--- config.mk ---
export PLATFORM = ihp-sg13g2
export DESIGN_NAME = multi_cycle_control
export DESIGN_NICKNAME = d
export VERILOG_FILES = /design/src/rtl/ctl_pkg.sv /design/src/rtl/mc_out_decode.sv /design/src/rtl/multi_cycle_control.sv
export SDC_FILE = /design/constraint.sdc
export NUM_CORES = 1
export LEC_CHECK = 0
export CAP_MARGIN = 10
export CELL_PAD_IN_SITES_DETAIL_PLACEMENT = 2
export CELL_PAD_IN_SITES_GLOBAL_PLACEMENT = 2
export CORE_AREA = 22 22 85 88
export DETAILED_ROUTE_END_ITERATION = 10
export DIE_AREA = 0 0 107 110
export DONT_BUFFER_PORTS = 1
export GPL_TIMING_DRIVEN = 0
export PLACE_DENSITY = 0.84
export REMOVE_ABC_BUFFERS = 1
export SYNTH_ARGS = -nofsm -noshare
export SYNTH_HDL_FRONTEND = slang
export SYNTH_SLANG_ARGS = --single-unit
--- constraint.sdc ---
create_clock -name clk -period 2.83 [get_ports clk]
set_input_delay 0.566 -clock clk [delete_from_list [all_inputs] [get_ports clk]]
set_output_delay 0.566 -clock clk [all_outputs]
set_load 0.02 [all_outputs]
--- src/rtl/ctl_pkg.sv ---
// Shared encodings for the multi-cycle control FSM: state codes, opcodes,
// datapath mux selects and the control word passed from decode to top.
package ctl_pkg;

  typedef enum logic [2:0] {
    ST_IF  = 3'd0,
    ST_ID  = 3'd1,
    ST_EXE = 3'd2,
    ST_MEM = 3'd3,
    ST_WB  = 3'd4,
    ST_ERR = 3'd7
  } state_t;

  localparam logic [5:0] OP_RTYPE = 6'b000000;
  localparam logic [5:0] OP_ORI   = 6'b001101;
  localparam logic [5:0] OP_LW    = 6'b100011;
  localparam logic [5:0] OP_SW    = 6'b101011;
  localparam logic [5:0] OP_BEQ   = 6'b000100;
  localparam logic [5:0] OP_J     = 6'b000010;

  localparam logic [2:0] ALU_ADD   = 3'b000;
  localparam logic [2:0] ALU_SUB   = 3'b001;
  localparam logic [2:0] ALU_OR    = 3'b010;
  localparam logic [2:0] ALU_RTYPE = 3'b100;

  localparam logic [1:0] SRCB_REGB  = 2'b00;
  localparam logic [1:0] SRCB_FOUR  = 2'b01;
  localparam logic [1:0] SRCB_IMM   = 2'b10;
  localparam logic [1:0] SRCB_IMMSH = 2'b11;

  localparam logic [1:0] PC_ALU    = 2'b00;
  localparam logic [1:0] PC_ALUOUT = 2'b01;
  localparam logic [1:0] PC_JUMP   = 2'b10;

  // Every datapath control produced by the per-state decode.
  typedef struct packed {
    logic       pcWrite;
    logic       irWrite;
    logic       iorD;
    logic       memRead;
    logic       memWrite;
    logic       memToReg;
    logic       regWrite;
    logic       regDst;
    logic       extop;
    logic       aluSrcA;
    logic [1:0] aluSrcB;
    logic [2:0] aluOp;
    logic [1:0] pcSrc;
    logic       branch;
    logic       jump;
    logic       instrDone;
  } ctrl_t;

  // True for the opcodes this controller knows how to sequence.
  function automatic logic isSupported(input logic [5:0] op);
    case (op)
      OP_RTYPE, OP_ORI, OP_LW, OP_SW, OP_BEQ, OP_J: return 1'b1;
      default: return 1'b0;
    endcase
  endfunction

endpackage

--- src/rtl/mc_out_decode.sv ---
// Pure combinational decode from the current state (plus opcode) to the
// datapath control word. ID looks at the live opcode because opReg is only
// captured at the end of ID; later states use the captured opReg.
module mc_out_decode
  import ctl_pkg::*;
(
  input  state_t      i_state,
  input  logic [5:0]  i_op,
  input  logic [5:0]  i_opReg,
  input  logic        i_zero,
  input  logic        i_memReady,
  output ctrl_t       o_ctrl
);

  // Start from all-zero controls and raise only what the current state needs.
  always_comb begin
    o_ctrl = '0;
    case (i_state)
      ST_IF: begin
        o_ctrl.memRead = 1'b1;
        o_ctrl.aluSrcB = SRCB_FOUR;
        o_ctrl.aluOp   = ALU_ADD;
        o_ctrl.pcSrc   = PC_ALU;
        o_ctrl.pcWrite = i_memReady;
        o_ctrl.irWrite = i_memReady;
      end
      ST_ID: begin
        o_ctrl.aluSrcB = SRCB_IMMSH;
        o_ctrl.aluOp   = ALU_ADD;
        o_ctrl.extop   = 1'b1;
        if (i_op == OP_J) begin
          o_ctrl.jump      = 1'b1;
          o_ctrl.pcWrite   = 1'b1;
          o_ctrl.pcSrc     = PC_JUMP;
          o_ctrl.instrDone = 1'b1;
        end
      end
      ST_EXE: begin
        o_ctrl.aluSrcA = 1'b1;
        case (i_opReg)
          OP_RTYPE: begin
            o_ctrl.aluSrcB = SRCB_REGB;
            o_ctrl.aluOp   = ALU_RTYPE;
          end
          OP_ORI: begin
            o_ctrl.aluSrcB = SRCB_IMM;
            o_ctrl.aluOp   = ALU_OR;
            o_ctrl.extop   = 1'b0;
          end
          OP_LW, OP_SW: begin
            o_ctrl.aluSrcB = SRCB_IMM;
            o_ctrl.aluOp   = ALU_ADD;
            o_ctrl.extop   = 1'b1;
          end
          OP_BEQ: begin
            o_ctrl.aluSrcB   = SRCB_REGB;
            o_ctrl.aluOp     = ALU_SUB;
            o_ctrl.branch    = 1'b1;
            o_ctrl.pcSrc     = PC_ALUOUT;
            o_ctrl.pcWrite   = i_zero;
            o_ctrl.instrDone = 1'b1;
          end
          default: ;
        endcase
      end
      ST_MEM: begin
        o_ctrl.iorD      = 1'b1;
        o_ctrl.memRead   = (i_opReg == OP_LW);
        o_ctrl.memWrite  = (i_opReg == OP_SW);
        o_ctrl.instrDone = i_memReady && (i_opReg == OP_SW);
      end
      ST_WB: begin
        o_ctrl.regWrite  = 1'b1;
        o_ctrl.instrDone = 1'b1;
        o_ctrl.regDst    = (i_opReg == OP_RTYPE);
        o_ctrl.memToReg  = (i_opReg == OP_LW);
      end
      default: ;
    endcase
  end

endmodule

--- src/rtl/multi_cycle_control.sv ---
// Multi-cycle CPU control: holds the state register, the captured opcode and
// the sticky illegal flag, computes the next state, and drives every datapath
// control from the per-state decode. All outputs are forced low during reset.
module multi_cycle_control
  import ctl_pkg::*;
(
  input  logic       clk,
  input  logic       reset,
  input  logic [5:0] OP,
  input  logic       zero,
  input  logic       memReady,
  output logic       pcWrite,
  output logic       irWrite,
  output logic       IorD,
  output logic       memRead,
  output logic       memWrite,
  output logic       memToReg,
  output logic       regWrite,
  output logic       regDst,
  output logic       extop,
  output logic       ALUsrcA,
  output logic [1:0] ALUsrcB,
  output logic [2:0] ALUop,
  output logic [1:0] pcSrc,
  output logic       branch,
  output logic       jump,
  output logic       instrDone,
  output logic       illegal
);

  state_t     r_state;
  state_t     w_nextState;
  logic [5:0] r_opReg;
  logic       r_illegal;
  ctrl_t      w_ctrl;
  ctrl_t      w_ctrlOut;

  // State register, opcode capture in ID, and the sticky illegal flag.
  always_ff @(posedge clk) begin
    if (reset) begin
      r_state   <= ST_IF;
      r_opReg   <= '0;
      r_illegal <= 1'b0;
    end else begin
      r_state <= w_nextState;
      if (r_state == ST_ID) begin
        r_opReg <= OP;
      end
      if (w_nextState == ST_ERR) begin
        r_illegal <= 1'b1;
      end
    end
  end

  // Next-state sequencing; memReady only matters while a memory access is pending.
  always_comb begin
    w_nextState = r_state;
    case (r_state)
      ST_IF: begin
        if (memReady) w_nextState = ST_ID;
      end
      ST_ID: begin
        if (OP == OP_J)            w_nextState = ST_IF;
        else if (!isSupported(OP)) w_nextState = ST_ERR;
        else                       w_nextState = ST_EXE;
      end
      ST_EXE: begin
        case (r_opReg)
          OP_RTYPE, OP_ORI: w_nextState = ST_WB;
          OP_LW, OP_SW:     w_nextState = ST_MEM;
          default:          w_nextState = ST_IF;
        endcase
      end
      ST_MEM: begin
        if (memReady) w_nextState = (r_opReg == OP_LW) ? ST_WB : ST_IF;
      end
      ST_WB:   w_nextState = ST_IF;
      ST_ERR:  w_nextState = ST_ERR;
      default: w_nextState = ST_IF;
    endcase
  end

  mc_out_decode uDecode (
    .i_state    (r_state),
    .i_op       (OP),
    .i_opReg    (r_opReg),
    .i_zero     (zero),
    .i_memReady (memReady),
    .o_ctrl     (w_ctrl)
  );

  assign w_ctrlOut = reset ? '0 : w_ctrl;

  assign pcWrite   = w_ctrlOut.pcWrite;
  assign irWrite   = w_ctrlOut.irWrite;
  assign IorD      = w_ctrlOut.iorD;
  assign memRead   = w_ctrlOut.memRead;
  assign memWrite  = w_ctrlOut.memWrite;
  assign memToReg  = w_ctrlOut.memToReg;
  assign regWrite  = w_ctrlOut.regWrite;
  assign regDst    = w_ctrlOut.regDst;
  assign extop     = w_ctrlOut.extop;
  assign ALUsrcA   = w_ctrlOut.aluSrcA;
  assign ALUsrcB   = w_ctrlOut.aluSrcB;
  assign ALUop     = w_ctrlOut.aluOp;
  assign pcSrc     = w_ctrlOut.pcSrc;
  assign branch    = w_ctrlOut.branch;
  assign jump      = w_ctrlOut.jump;
  assign instrDone = w_ctrlOut.instrDone;
  assign illegal   = r_illegal & ~reset;

endmodule

Word-level counts from Yosys, hierarchy flattened

Index checks and enable logic that the tools add are counted.

Reductions and logical operators: 7
Bitwise operators: 2
Mux-type cells: 31
Eq/ne operators: 15

Operators by type and width:

| kind                                                            | count |
|---|---|
| 6-bit == test, second input constant                            | 4 |
| 7-bit one-hot mux with 3 select lines                           | 1 |
| 20-bit 2-to-1 mux                                               | 1 |
| 5-bit one-hot mux with 4 select lines                           | 1 |
| 3-bit 2-to-1 mux                                                | 6 |
| 3-bit one-hot mux with 5 select lines                           | 1 |
| 1-bit 2-to-1 mux                                                | 13 |
| 6-bit by 3-bit == test with 1-bit output, second input constant | 2 |
| 6-bit by 4-bit == test with 1-bit output, second input constant | 2 |
| 6-bit zero test                                                 | 2 |
| 3-bit == test, second input constant                            | 3 |
| 3-bit by 2-bit == test with 1-bit output, second input constant | 2 |
| 6-bit by 2-bit == test with 1-bit output, second input constant | 1 |
| 2-bit 2-to-1 mux                                                | 3 |
| 3-bit one-hot mux with 2 select lines                           | 1 |
| 6-bit OR reduction                                              | 1 |
| 1-bit one-hot mux with 2 select lines                           | 2 |
| 1-bit one-hot mux with 4 select lines                           | 1 |
| 2-bit OR reduction                                              | 2 |
| 3-bit by 1-bit == test with 1-bit output, second input constant | 1 |
| 3-bit zero test                                                 | 1 |
| 1-bit one-hot mux with 3 select lines                           | 1 |
| 1-bit AND                                                       | 1 |
| 1-bit logical AND                                               | 1 |
| 1-bit inverter                                                  | 1 |

Output and inout port bits: 21
Register bits: 10

Longest topological paths before layout

Gate-level depths: netlist of the first run.

Depth in word-level cells: 9
Depth in mapped cells: 7

Cells and area by module

From an unflattened synthesis of the first run, not the netlist that was laid out.

Cell total of the unflattened synthesis: 132
Area, all modules: 1625.6 um^2

Modules (own cells, without submodules):

| module              | cells an instance | times used | seq. area each (um^2) | area an instance (um^2) |
|---|---|---|---|---|
| multi_cycle_control | 88                | 1          | 489.9                 | 1241.0 |
| mc_out_decode       | 44                | 1          | 0.0                   | 384.7 |

Worst setup path before layout of the first run

OpenSTA, ideal clock, no wires.

Kind: input to output
Start: input reset
End: output pcWrite
Slack: 0.881 ns
Data arrival time: 1.383 ns
Cell stages on the path: 4
Buffers on the path: 1
Cells stage by stage: buf_1 -> nor4_1 -> nand2_1 -> nand3b_1

Cells in the longest elaborated chain, start to end: 1

RTL lines:

| element           | RTL line                  | text |
|---|---|---|
| start, declared   | multi_cycle_control.sv:8  | `input logic reset,` |
| 20-bit 2-to-1 mux | multi_cycle_control.sv:92 | `assign w_ctrlOut = reset ? '0 : w_ctrl;` |
| end, declared     | multi_cycle_control.sv:12 | `output logic pcWrite,` |

No other way between the ends.

Worst setup path in the final report of the first run

Start: register r_state[2]
End: output pcWrite

Cells in the longest elaborated chain, start to end: 3
Elaborated cells on any way between the ends: 5
Those cells by class: eq/ne: 2; mux: 2; reduce/logical: 1

RTL lines:

| element                                                                | RTL line                  | text |
|---|---|---|
| start, declared                                                        | multi_cycle_control.sv:31 | `state_t r_state;` |
| start signal, assigned                                                 | multi_cycle_control.sv:45 | `r_state <= w_nextState;` |
| 3-bit by 2-bit == test with 1-bit output, or another cell as far along | mc_out_decode.sv:18       | `case (i_state)` |
| 1-bit one-hot mux with 3 select lines (*)                              | mc_out_decode.sv:18       |  |
| 20-bit 2-to-1 mux (*)                                                  | multi_cycle_control.sv:92 |  |

Mark *: on every way between the ends. The rest lies on a longest branch, timed or not.

==> results of run 1 <==
-- cell families (layout without fill, tap and decap cells) --
group                  after synthesis  count (layout)  share of synthesized area [%]
and+or+nand+nor                     67              67                           43.4
AOI/OAI and AO/OA                   18              18                           12.7
buffers and inverters               13              11                           9.03
DFF                                 10              10                           34.4
other                                1              10                          0.509
-- tightest hold or removal path, stage by stage, from the launching register on --
cell and delay, ns:
sg13g2_dfrbpq_1 0.19, sg13g2_nor2_1 0.06, sg13g2_a21oi_1 0.06
-- path summary, 6_finish.rpt --
check,start,end,slack (ns),cells after the start
worst max-delay path,r_state[2],pcWrite,0.65,6
worst min-delay path,r_illegal,r_illegal,0.34,2
worst max register to register,r_state[2],r_state[2],1.71,6
worst min register to register,r_illegal,r_illegal,0.34,2
-- placed cells by master (no fill, tap or decap) --
| master | count |
|---|---|
| sg13g2_and3_1 | 2 |
| sg13g2_nand2_2 | 1 |
| sg13g2_a221oi_1 | 2 |
| sg13g2_nor4_1 | 3 |
| sg13g2_buf_2 | 3 |
| sg13g2_nor3_2 | 2 |
| sg13g2_nor2_1 | 12 |
| sg13g2_and4_1 | 2 |
| sg13g2_or3_2 | 1 |
| sg13g2_nand3_1 | 4 |
| sg13g2_tiehi | 10 |
| sg13g2_nor4_2 | 2 |
| sg13g2_nor2b_1 | 3 |
| sg13g2_nand4_1 | 1 |
| sg13g2_nand3b_1 | 1 |
| sg13g2_o21ai_1 | 3 |
| sg13g2_buf_1 | 2 |
| sg13g2_nand2b_1 | 3 |
| sg13g2_nand2_1 | 18 |
| sg13g2_or2_1 | 2 |
| sg13g2_nor3_1 | 7 |
| sg13g2_a21o_1 | 2 |
| sg13g2_inv_1 | 6 |
| sg13g2_and2_1 | 3 |
| sg13g2_dfrbpq_1 | 10 |
| sg13g2_a21oi_1 | 11 |
-- state kept, by name, summed over array words and instances (netlist names) --
signal	cells
r_opReg	6
r_state	3
r_illegal	1
-- per-stage QoR --
stage          instance area [um2]  utilization, %
3_5_place_dp                  1410            34.9
2_1_floorplan                 1400               -
3_3_place_gp                  1400            34.5
4_1_cts                       1440            35.6
6_report                      1450            35.8
5_1_grt                       1450            35.8
-- where the power goes --
group | switching, mW | internal (mW) | total (mW)
Sequential | 0.00650 | 0.203 | 0.209
Combinational | 0.0329 | 0.0166 | 0.0495
Clock | 0.0299 | 0.0211 | 0.0511
Total | 0.0693 | 0.240 | 0.310
-- layout make-up --
type / instances / area, um2
fill: 296 / 2590
multi-input combinational: 85 / 811
sequential: 10 / 490
tie: 10 / 72.6
inverter: 6 / 32.7
clock buffer: 3 / 27.2
timing repair buffer: 2 / 14.5
-- what timing repair did --
action                                  CTS  global route
resized for setup                         0             1
hold endpoints to repair                  0             0
endpoints found under the setup margin    0             1
-- routing by layer --
metal / GRT usage (%) / up-vias
Metal1: - / 385
Metal3: 6.08 / 6
Metal2: 11.3 / 337
Metal5: 0 / -
Metal4: 0 / 0
==> results.txt, run 1 <==
Global-route wire length before repair -> 5300 um
Post-layout instance count excluding filler cells -> 116
Die outline height -> 110 um
Overall die width -> 107 um
Cells after Synth -> 109
Post-route antenna net violation count -> 0
Post-Route Setup TNS -> 0 ns
Number of max-cap violations -> 0
Via total after detailed routing -> 728
Status -> complete, no violations
CTS Sinks -> 10
Number of antenna violations at the first check in global routing -> 0
Slew @ Worst Pin -> 0.611 ns
Buffer count from post-CTS setup fixing -> 0
Library cell with the largest summed area after synthesis -> sg13g2_dfrbpq_1
Number of warning messages in the yosys log -> 1
Total overflow reported by the global router -> 0
Count of nets after finishing -> 128
Critical path's top delay family -> simple AND/OR/NAND/NOR gates
Vias in the first global route -> 797
Routed wire per std cell -> 28.9 um
Setup repair after global routing missed its margin -> false
Post-route clock period utilization -> 77.0%
Clock H-tree levels -> 1
Slowest stage cell, crit path -> sg13g2_nor4_2
Cell leakage power -> 160 nW
Total die area -> 0.0118 mm2
Total Metal4 wirelength after detailed routing -> 31 um
Boundary Pins -> 31
Capturing element type of the critical path -> primary output
Upper clock frequency limit -> 459 MHz
Total Routing Usage GR -> 4.21%
Pins over their fanout limit -> 0
Total of buffers placed on input and output ports -> 0
Post-detailed-route DRC marker count -> 0
N_taps -> 0
Detail Route Metal3 WL -> 1540 um
Clk_skew -> 0.000158 ns
Cts hold-fix bufs -> 0
Largest net degree at the start of global routing -> 22
Max-slew violation count -> 0
Post-route worst setup slack -> 0.650 ns
CORE AREA -> 0.00404 mm2
Top flip-flop cell by instance count after synthesis -> sg13g2_dfrbpq_1
IR drop worst, VDD -> 1.18 mV
Vias per inst -> 6.28
Most frequent cells after synthesis -> sg13g2_nand2_1, sg13g2_nor2_1, sg13g2_a21oi_1
CP startpoint kind -> register
Post-placement worst setup slack -> 0.365 ns
Minimum clock period after layout -> 2.18 ns
Number of placed instances, taps included -> 113
Cell with the most instances after synthesis -> sg13g2_nand2_1
Required time of the critical path -> 2.26 ns
Setup violators final -> 0
Cell types occupying the most area after synthesis -> sg13g2_dfrbpq_1, sg13g2_nand2_1, sg13g2_a21oi_1
TritonCTS clock tree -> done
Power after layout -> 310 uW
Power Dens Cells -> 214 mW/mm2
Arrival time at the worst endpoint -> 1.61 ns
Count of distinct cell types in the synthesized netlist -> 27
Row Count -> 17
Hold WS -> 0.335 ns
Cts bufs inserted -> 3
Fraction of layout instances using a drive strength above 1 -> 7.76%
Worst-path cell chain -> buf_1, nor2_1, nand2_2, nor4_2, nand2_1, nand3b_1
TritonRoute pass-1 iters -> 4
# diodes -> 0
Total Wirelength -> 3350 um
WL Metal2 -> 1780 um
Highest metal used -> Metal4
Worst Path Max Fanout -> 8
Number of register bits inferred by synthesis -> 10
Dpl hpwl -> 2770 um
Hold crit path type -> reg2reg
Worst-path clk slew -> 0.05 ns
WP buf/inv -> 1
Slew Limit Headroom -> 75.6%
Syn avg cell area -> 13.1 um2
Count of routing violations after the opening detailed-route iteration -> 50
Number of hold-slack violations in the final timing report -> 0
Clk buf depth -> 2
Sequential-to-total area share from yosys stat -> 34.4%
Layout-stage area growth over the synthesis result -> 1.53%
Post-synth design cell area -> 0.00143 mm2
Root Buffer Master -> sg13g2_buf_2
Clock latency reported for the late side of the worst-skew pair -> 0.17 ns
Area share of the largest cell type after synthesis -> 34.4%
Effective utilization at floorplan -> 35.3%
Global placer's final weighted congestion -> 0.514
Setup Crit Path Kind -> reg2out
Maximum single-stage delay on the critical path -> 0.54 ns
Power figures use the tool's default switching activity.
==> run 2, diff against run 1 <==
CORE_AREA = unset   (was 22 22 85 88)
CORE_MARGIN = 22   (was unset)
CORE_UTILIZATION = 32   (was unset)
DIE_AREA = unset   (was 0 0 107 110)
PLACE_DENSITY = 0.78   (was 0.84)
clock period = 1.85 ns   (was 2.83 ns; I/O delays follow)
==> run 2 against run 1 <==
Net effect: register-to-register slack got worse by 1.0 ns; largest cell class unchanged; total power is 57% higher; sequential share of layout area decreased by 1.5 points; routed wire length is 9.9% higher.
==> results.txt, run 2 (same netlist as run 1, synthesis figures left out) <==
Effective utilization at floorplan -> 33.5%
Vias in the first global route -> 848
Most common cell after layout, fill and taps aside -> sg13g2_nand2_1
Boundary Pins -> 31
Clk buf depth -> 2
Post-route clock period utilization -> 94.7%
Cell area after placement -> 0.00141 mm2
Setup slack, reg-to-reg -> 0.71 ns
Largest registers in the final layout -> r_opReg x6, r_state x3, r_illegal x1
Global placer's final weighted congestion -> 0.524
Total Wirelength -> 3680 um
Layout-stage area growth over the synthesis result -> 7.89%
Largest net degree at the start of global routing -> 22
Clk_skew -> 0.00226 ns
Global routing usage on Metal4 -> 0%
Number of flip-flops under the largest register name -> 6
Clock latency reported for the late side of the worst-skew pair -> 0.16 ns
CTS Sinks -> 10
Post-route worst setup slack -> 0.0981 ns
# diodes -> 0
GR Util Metal3 -> 6.46%
Arrival time at the worst endpoint -> 1.38 ns
Power after layout -> 485 uW
Cts bufs inserted -> 3
Slew @ Worst Pin -> 0.593 ns
Worst Path Max Fanout -> 4
Most flop-heavy register -> r_opReg
Worst-path clk slew -> 0.06 ns
CP startpoint kind -> register
Total Metal4 wirelength after detailed routing -> 3 um
Overall die width -> 111 um
Total of buffers placed on input and output ports -> 0
Minimum clock period after layout -> 1.75 ns
Routed wire per std cell -> 29.2 um
Slew Limit Headroom -> 76.3%
Number of hold-slack violations in the final timing report -> 0
Total Routing Usage GR -> 4.20%
Max-slew violation count -> 0
Setup violators final -> 0
Post-placement worst setup slack -> -0.386 ns
Count of nets after finishing -> 138
Number of antenna violations at the first check in global routing -> 0
Number of placed instances, taps included -> 113
Total non-filler cell area in the finished layout -> 0.00154 mm2
Post-route antenna net violation count -> 0
Detail Route Metal3 WL -> 1690 um
Clock H-tree levels -> 1
Setup Crit Path Kind -> reg2out
Root Buffer Master -> sg13g2_buf_2
Setup repair after global routing missed its margin -> true
Vias per inst -> 6.16
Via total after detailed routing -> 776
Cts hold-fix bufs -> 0
Power Dens Cells -> 315 mW/mm2
Status -> complete, no violations
Post-detailed-route DRC marker count -> 0
Cell leakage power -> 167 nW
Post-layout instance count excluding filler cells -> 126
Row Count -> 17
Global-route wire length before repair -> 5680 um
CORE AREA -> 0.00426 mm2
Upper clock frequency limit -> 571 MHz
N_taps -> 0
Dpl hpwl -> 2750 um
Capturing element type of the critical path -> primary output
Metal2 Use GR -> 10.9%
Pins over their fanout limit -> 0
Required time of the critical path -> 1.48 ns
TritonCTS clock tree -> done
WL Metal2 -> 1990 um
Total die area -> 0.0123 mm2
Gr busiest metal -> Metal2
IR drop worst, VDD -> 4.23 mV
TritonRoute pass-1 iters -> 4
Number of max-cap violations -> 0
Hold crit path type -> in2reg
Most frequent cells in the layout -> sg13g2_nand2_1, sg13g2_nor2_1, sg13g2_a21oi_1, sg13g2_buf_1, sg13g2_tiehi
Total overflow reported by the global router -> 0
Die outline height -> 111 um
Fraction of layout instances using a drive strength above 1 -> 11.9%
Count of routing violations after the opening detailed-route iteration -> 59
==> run 2: final timing paths <==
kind                    from    endpoint  cells after the start
hold / removal         reset  r_opReg[3]                      1
setup / recovery  r_opReg[5]     pcWrite                      5
setup reg to reg  r_state[2]  r_state[2]                      8
hold reg to reg   r_opReg[0]  r_opReg[0]                      2
==> run 2: per-layer routing <==
metal,up-vias,part of all wire (%)
Metal2,369,54
Metal3,2,46
Metal1,405,-
Metal4,0,0.081
Metal5,-,0
==> run 2: power by group <==
| part | switching, mW | internal, mW |
|---|---|---|
| clock network | 0.0446 | 0.0323 |
| logic | 0.0541 | 0.0318 |
| registers | 0.0110 | 0.311 |
| total | 0.110 | 0.375 |
==> run 2: area by class of cell <==
| type | count | area, um2 |
|---|---|---|
| clock buffer | 3 | 27.2 |
| fill | 313 | 2720 |
| inverter | 6 | 32.7 |
| multi-input combinational | 85 | 815 |
| sequential | 10 | 497 |
| tie | 10 | 72.6 |
| timing repair buffer | 12 | 94.3 |
==> run 2: critical path, cell delays in order, from the launching register on <==
cell	delay (ns)
sg13g2_dfrbpq_2	0.22
sg13g2_nor4_2	0.16
sg13g2_inv_1	0.07
sg13g2_nor4_2	0.51
sg13g2_nand2_1	0.14
sg13g2_nand3b_1	0.14
==> run 2: stage by stage <==
step                      TNS (ns)  utilization (%)  hold slack (ns)
final                            0             36.1            0.257
after global routing       -0.0629             36.1            0.241
after CTS                        0             34.7            0.260
after detailed placement    -0.508             33.1            0.330
after global placement      -0.337             32.8            0.318
after floorplan             -0.128                -            0.303
==> run 2: what timing repair did <==
action	CTS	global route
resized for setup	3	5
endpoints found under the setup margin	5	2
hold endpoints to repair	0	0
pin swaps	3	4
setup buffers	3	7
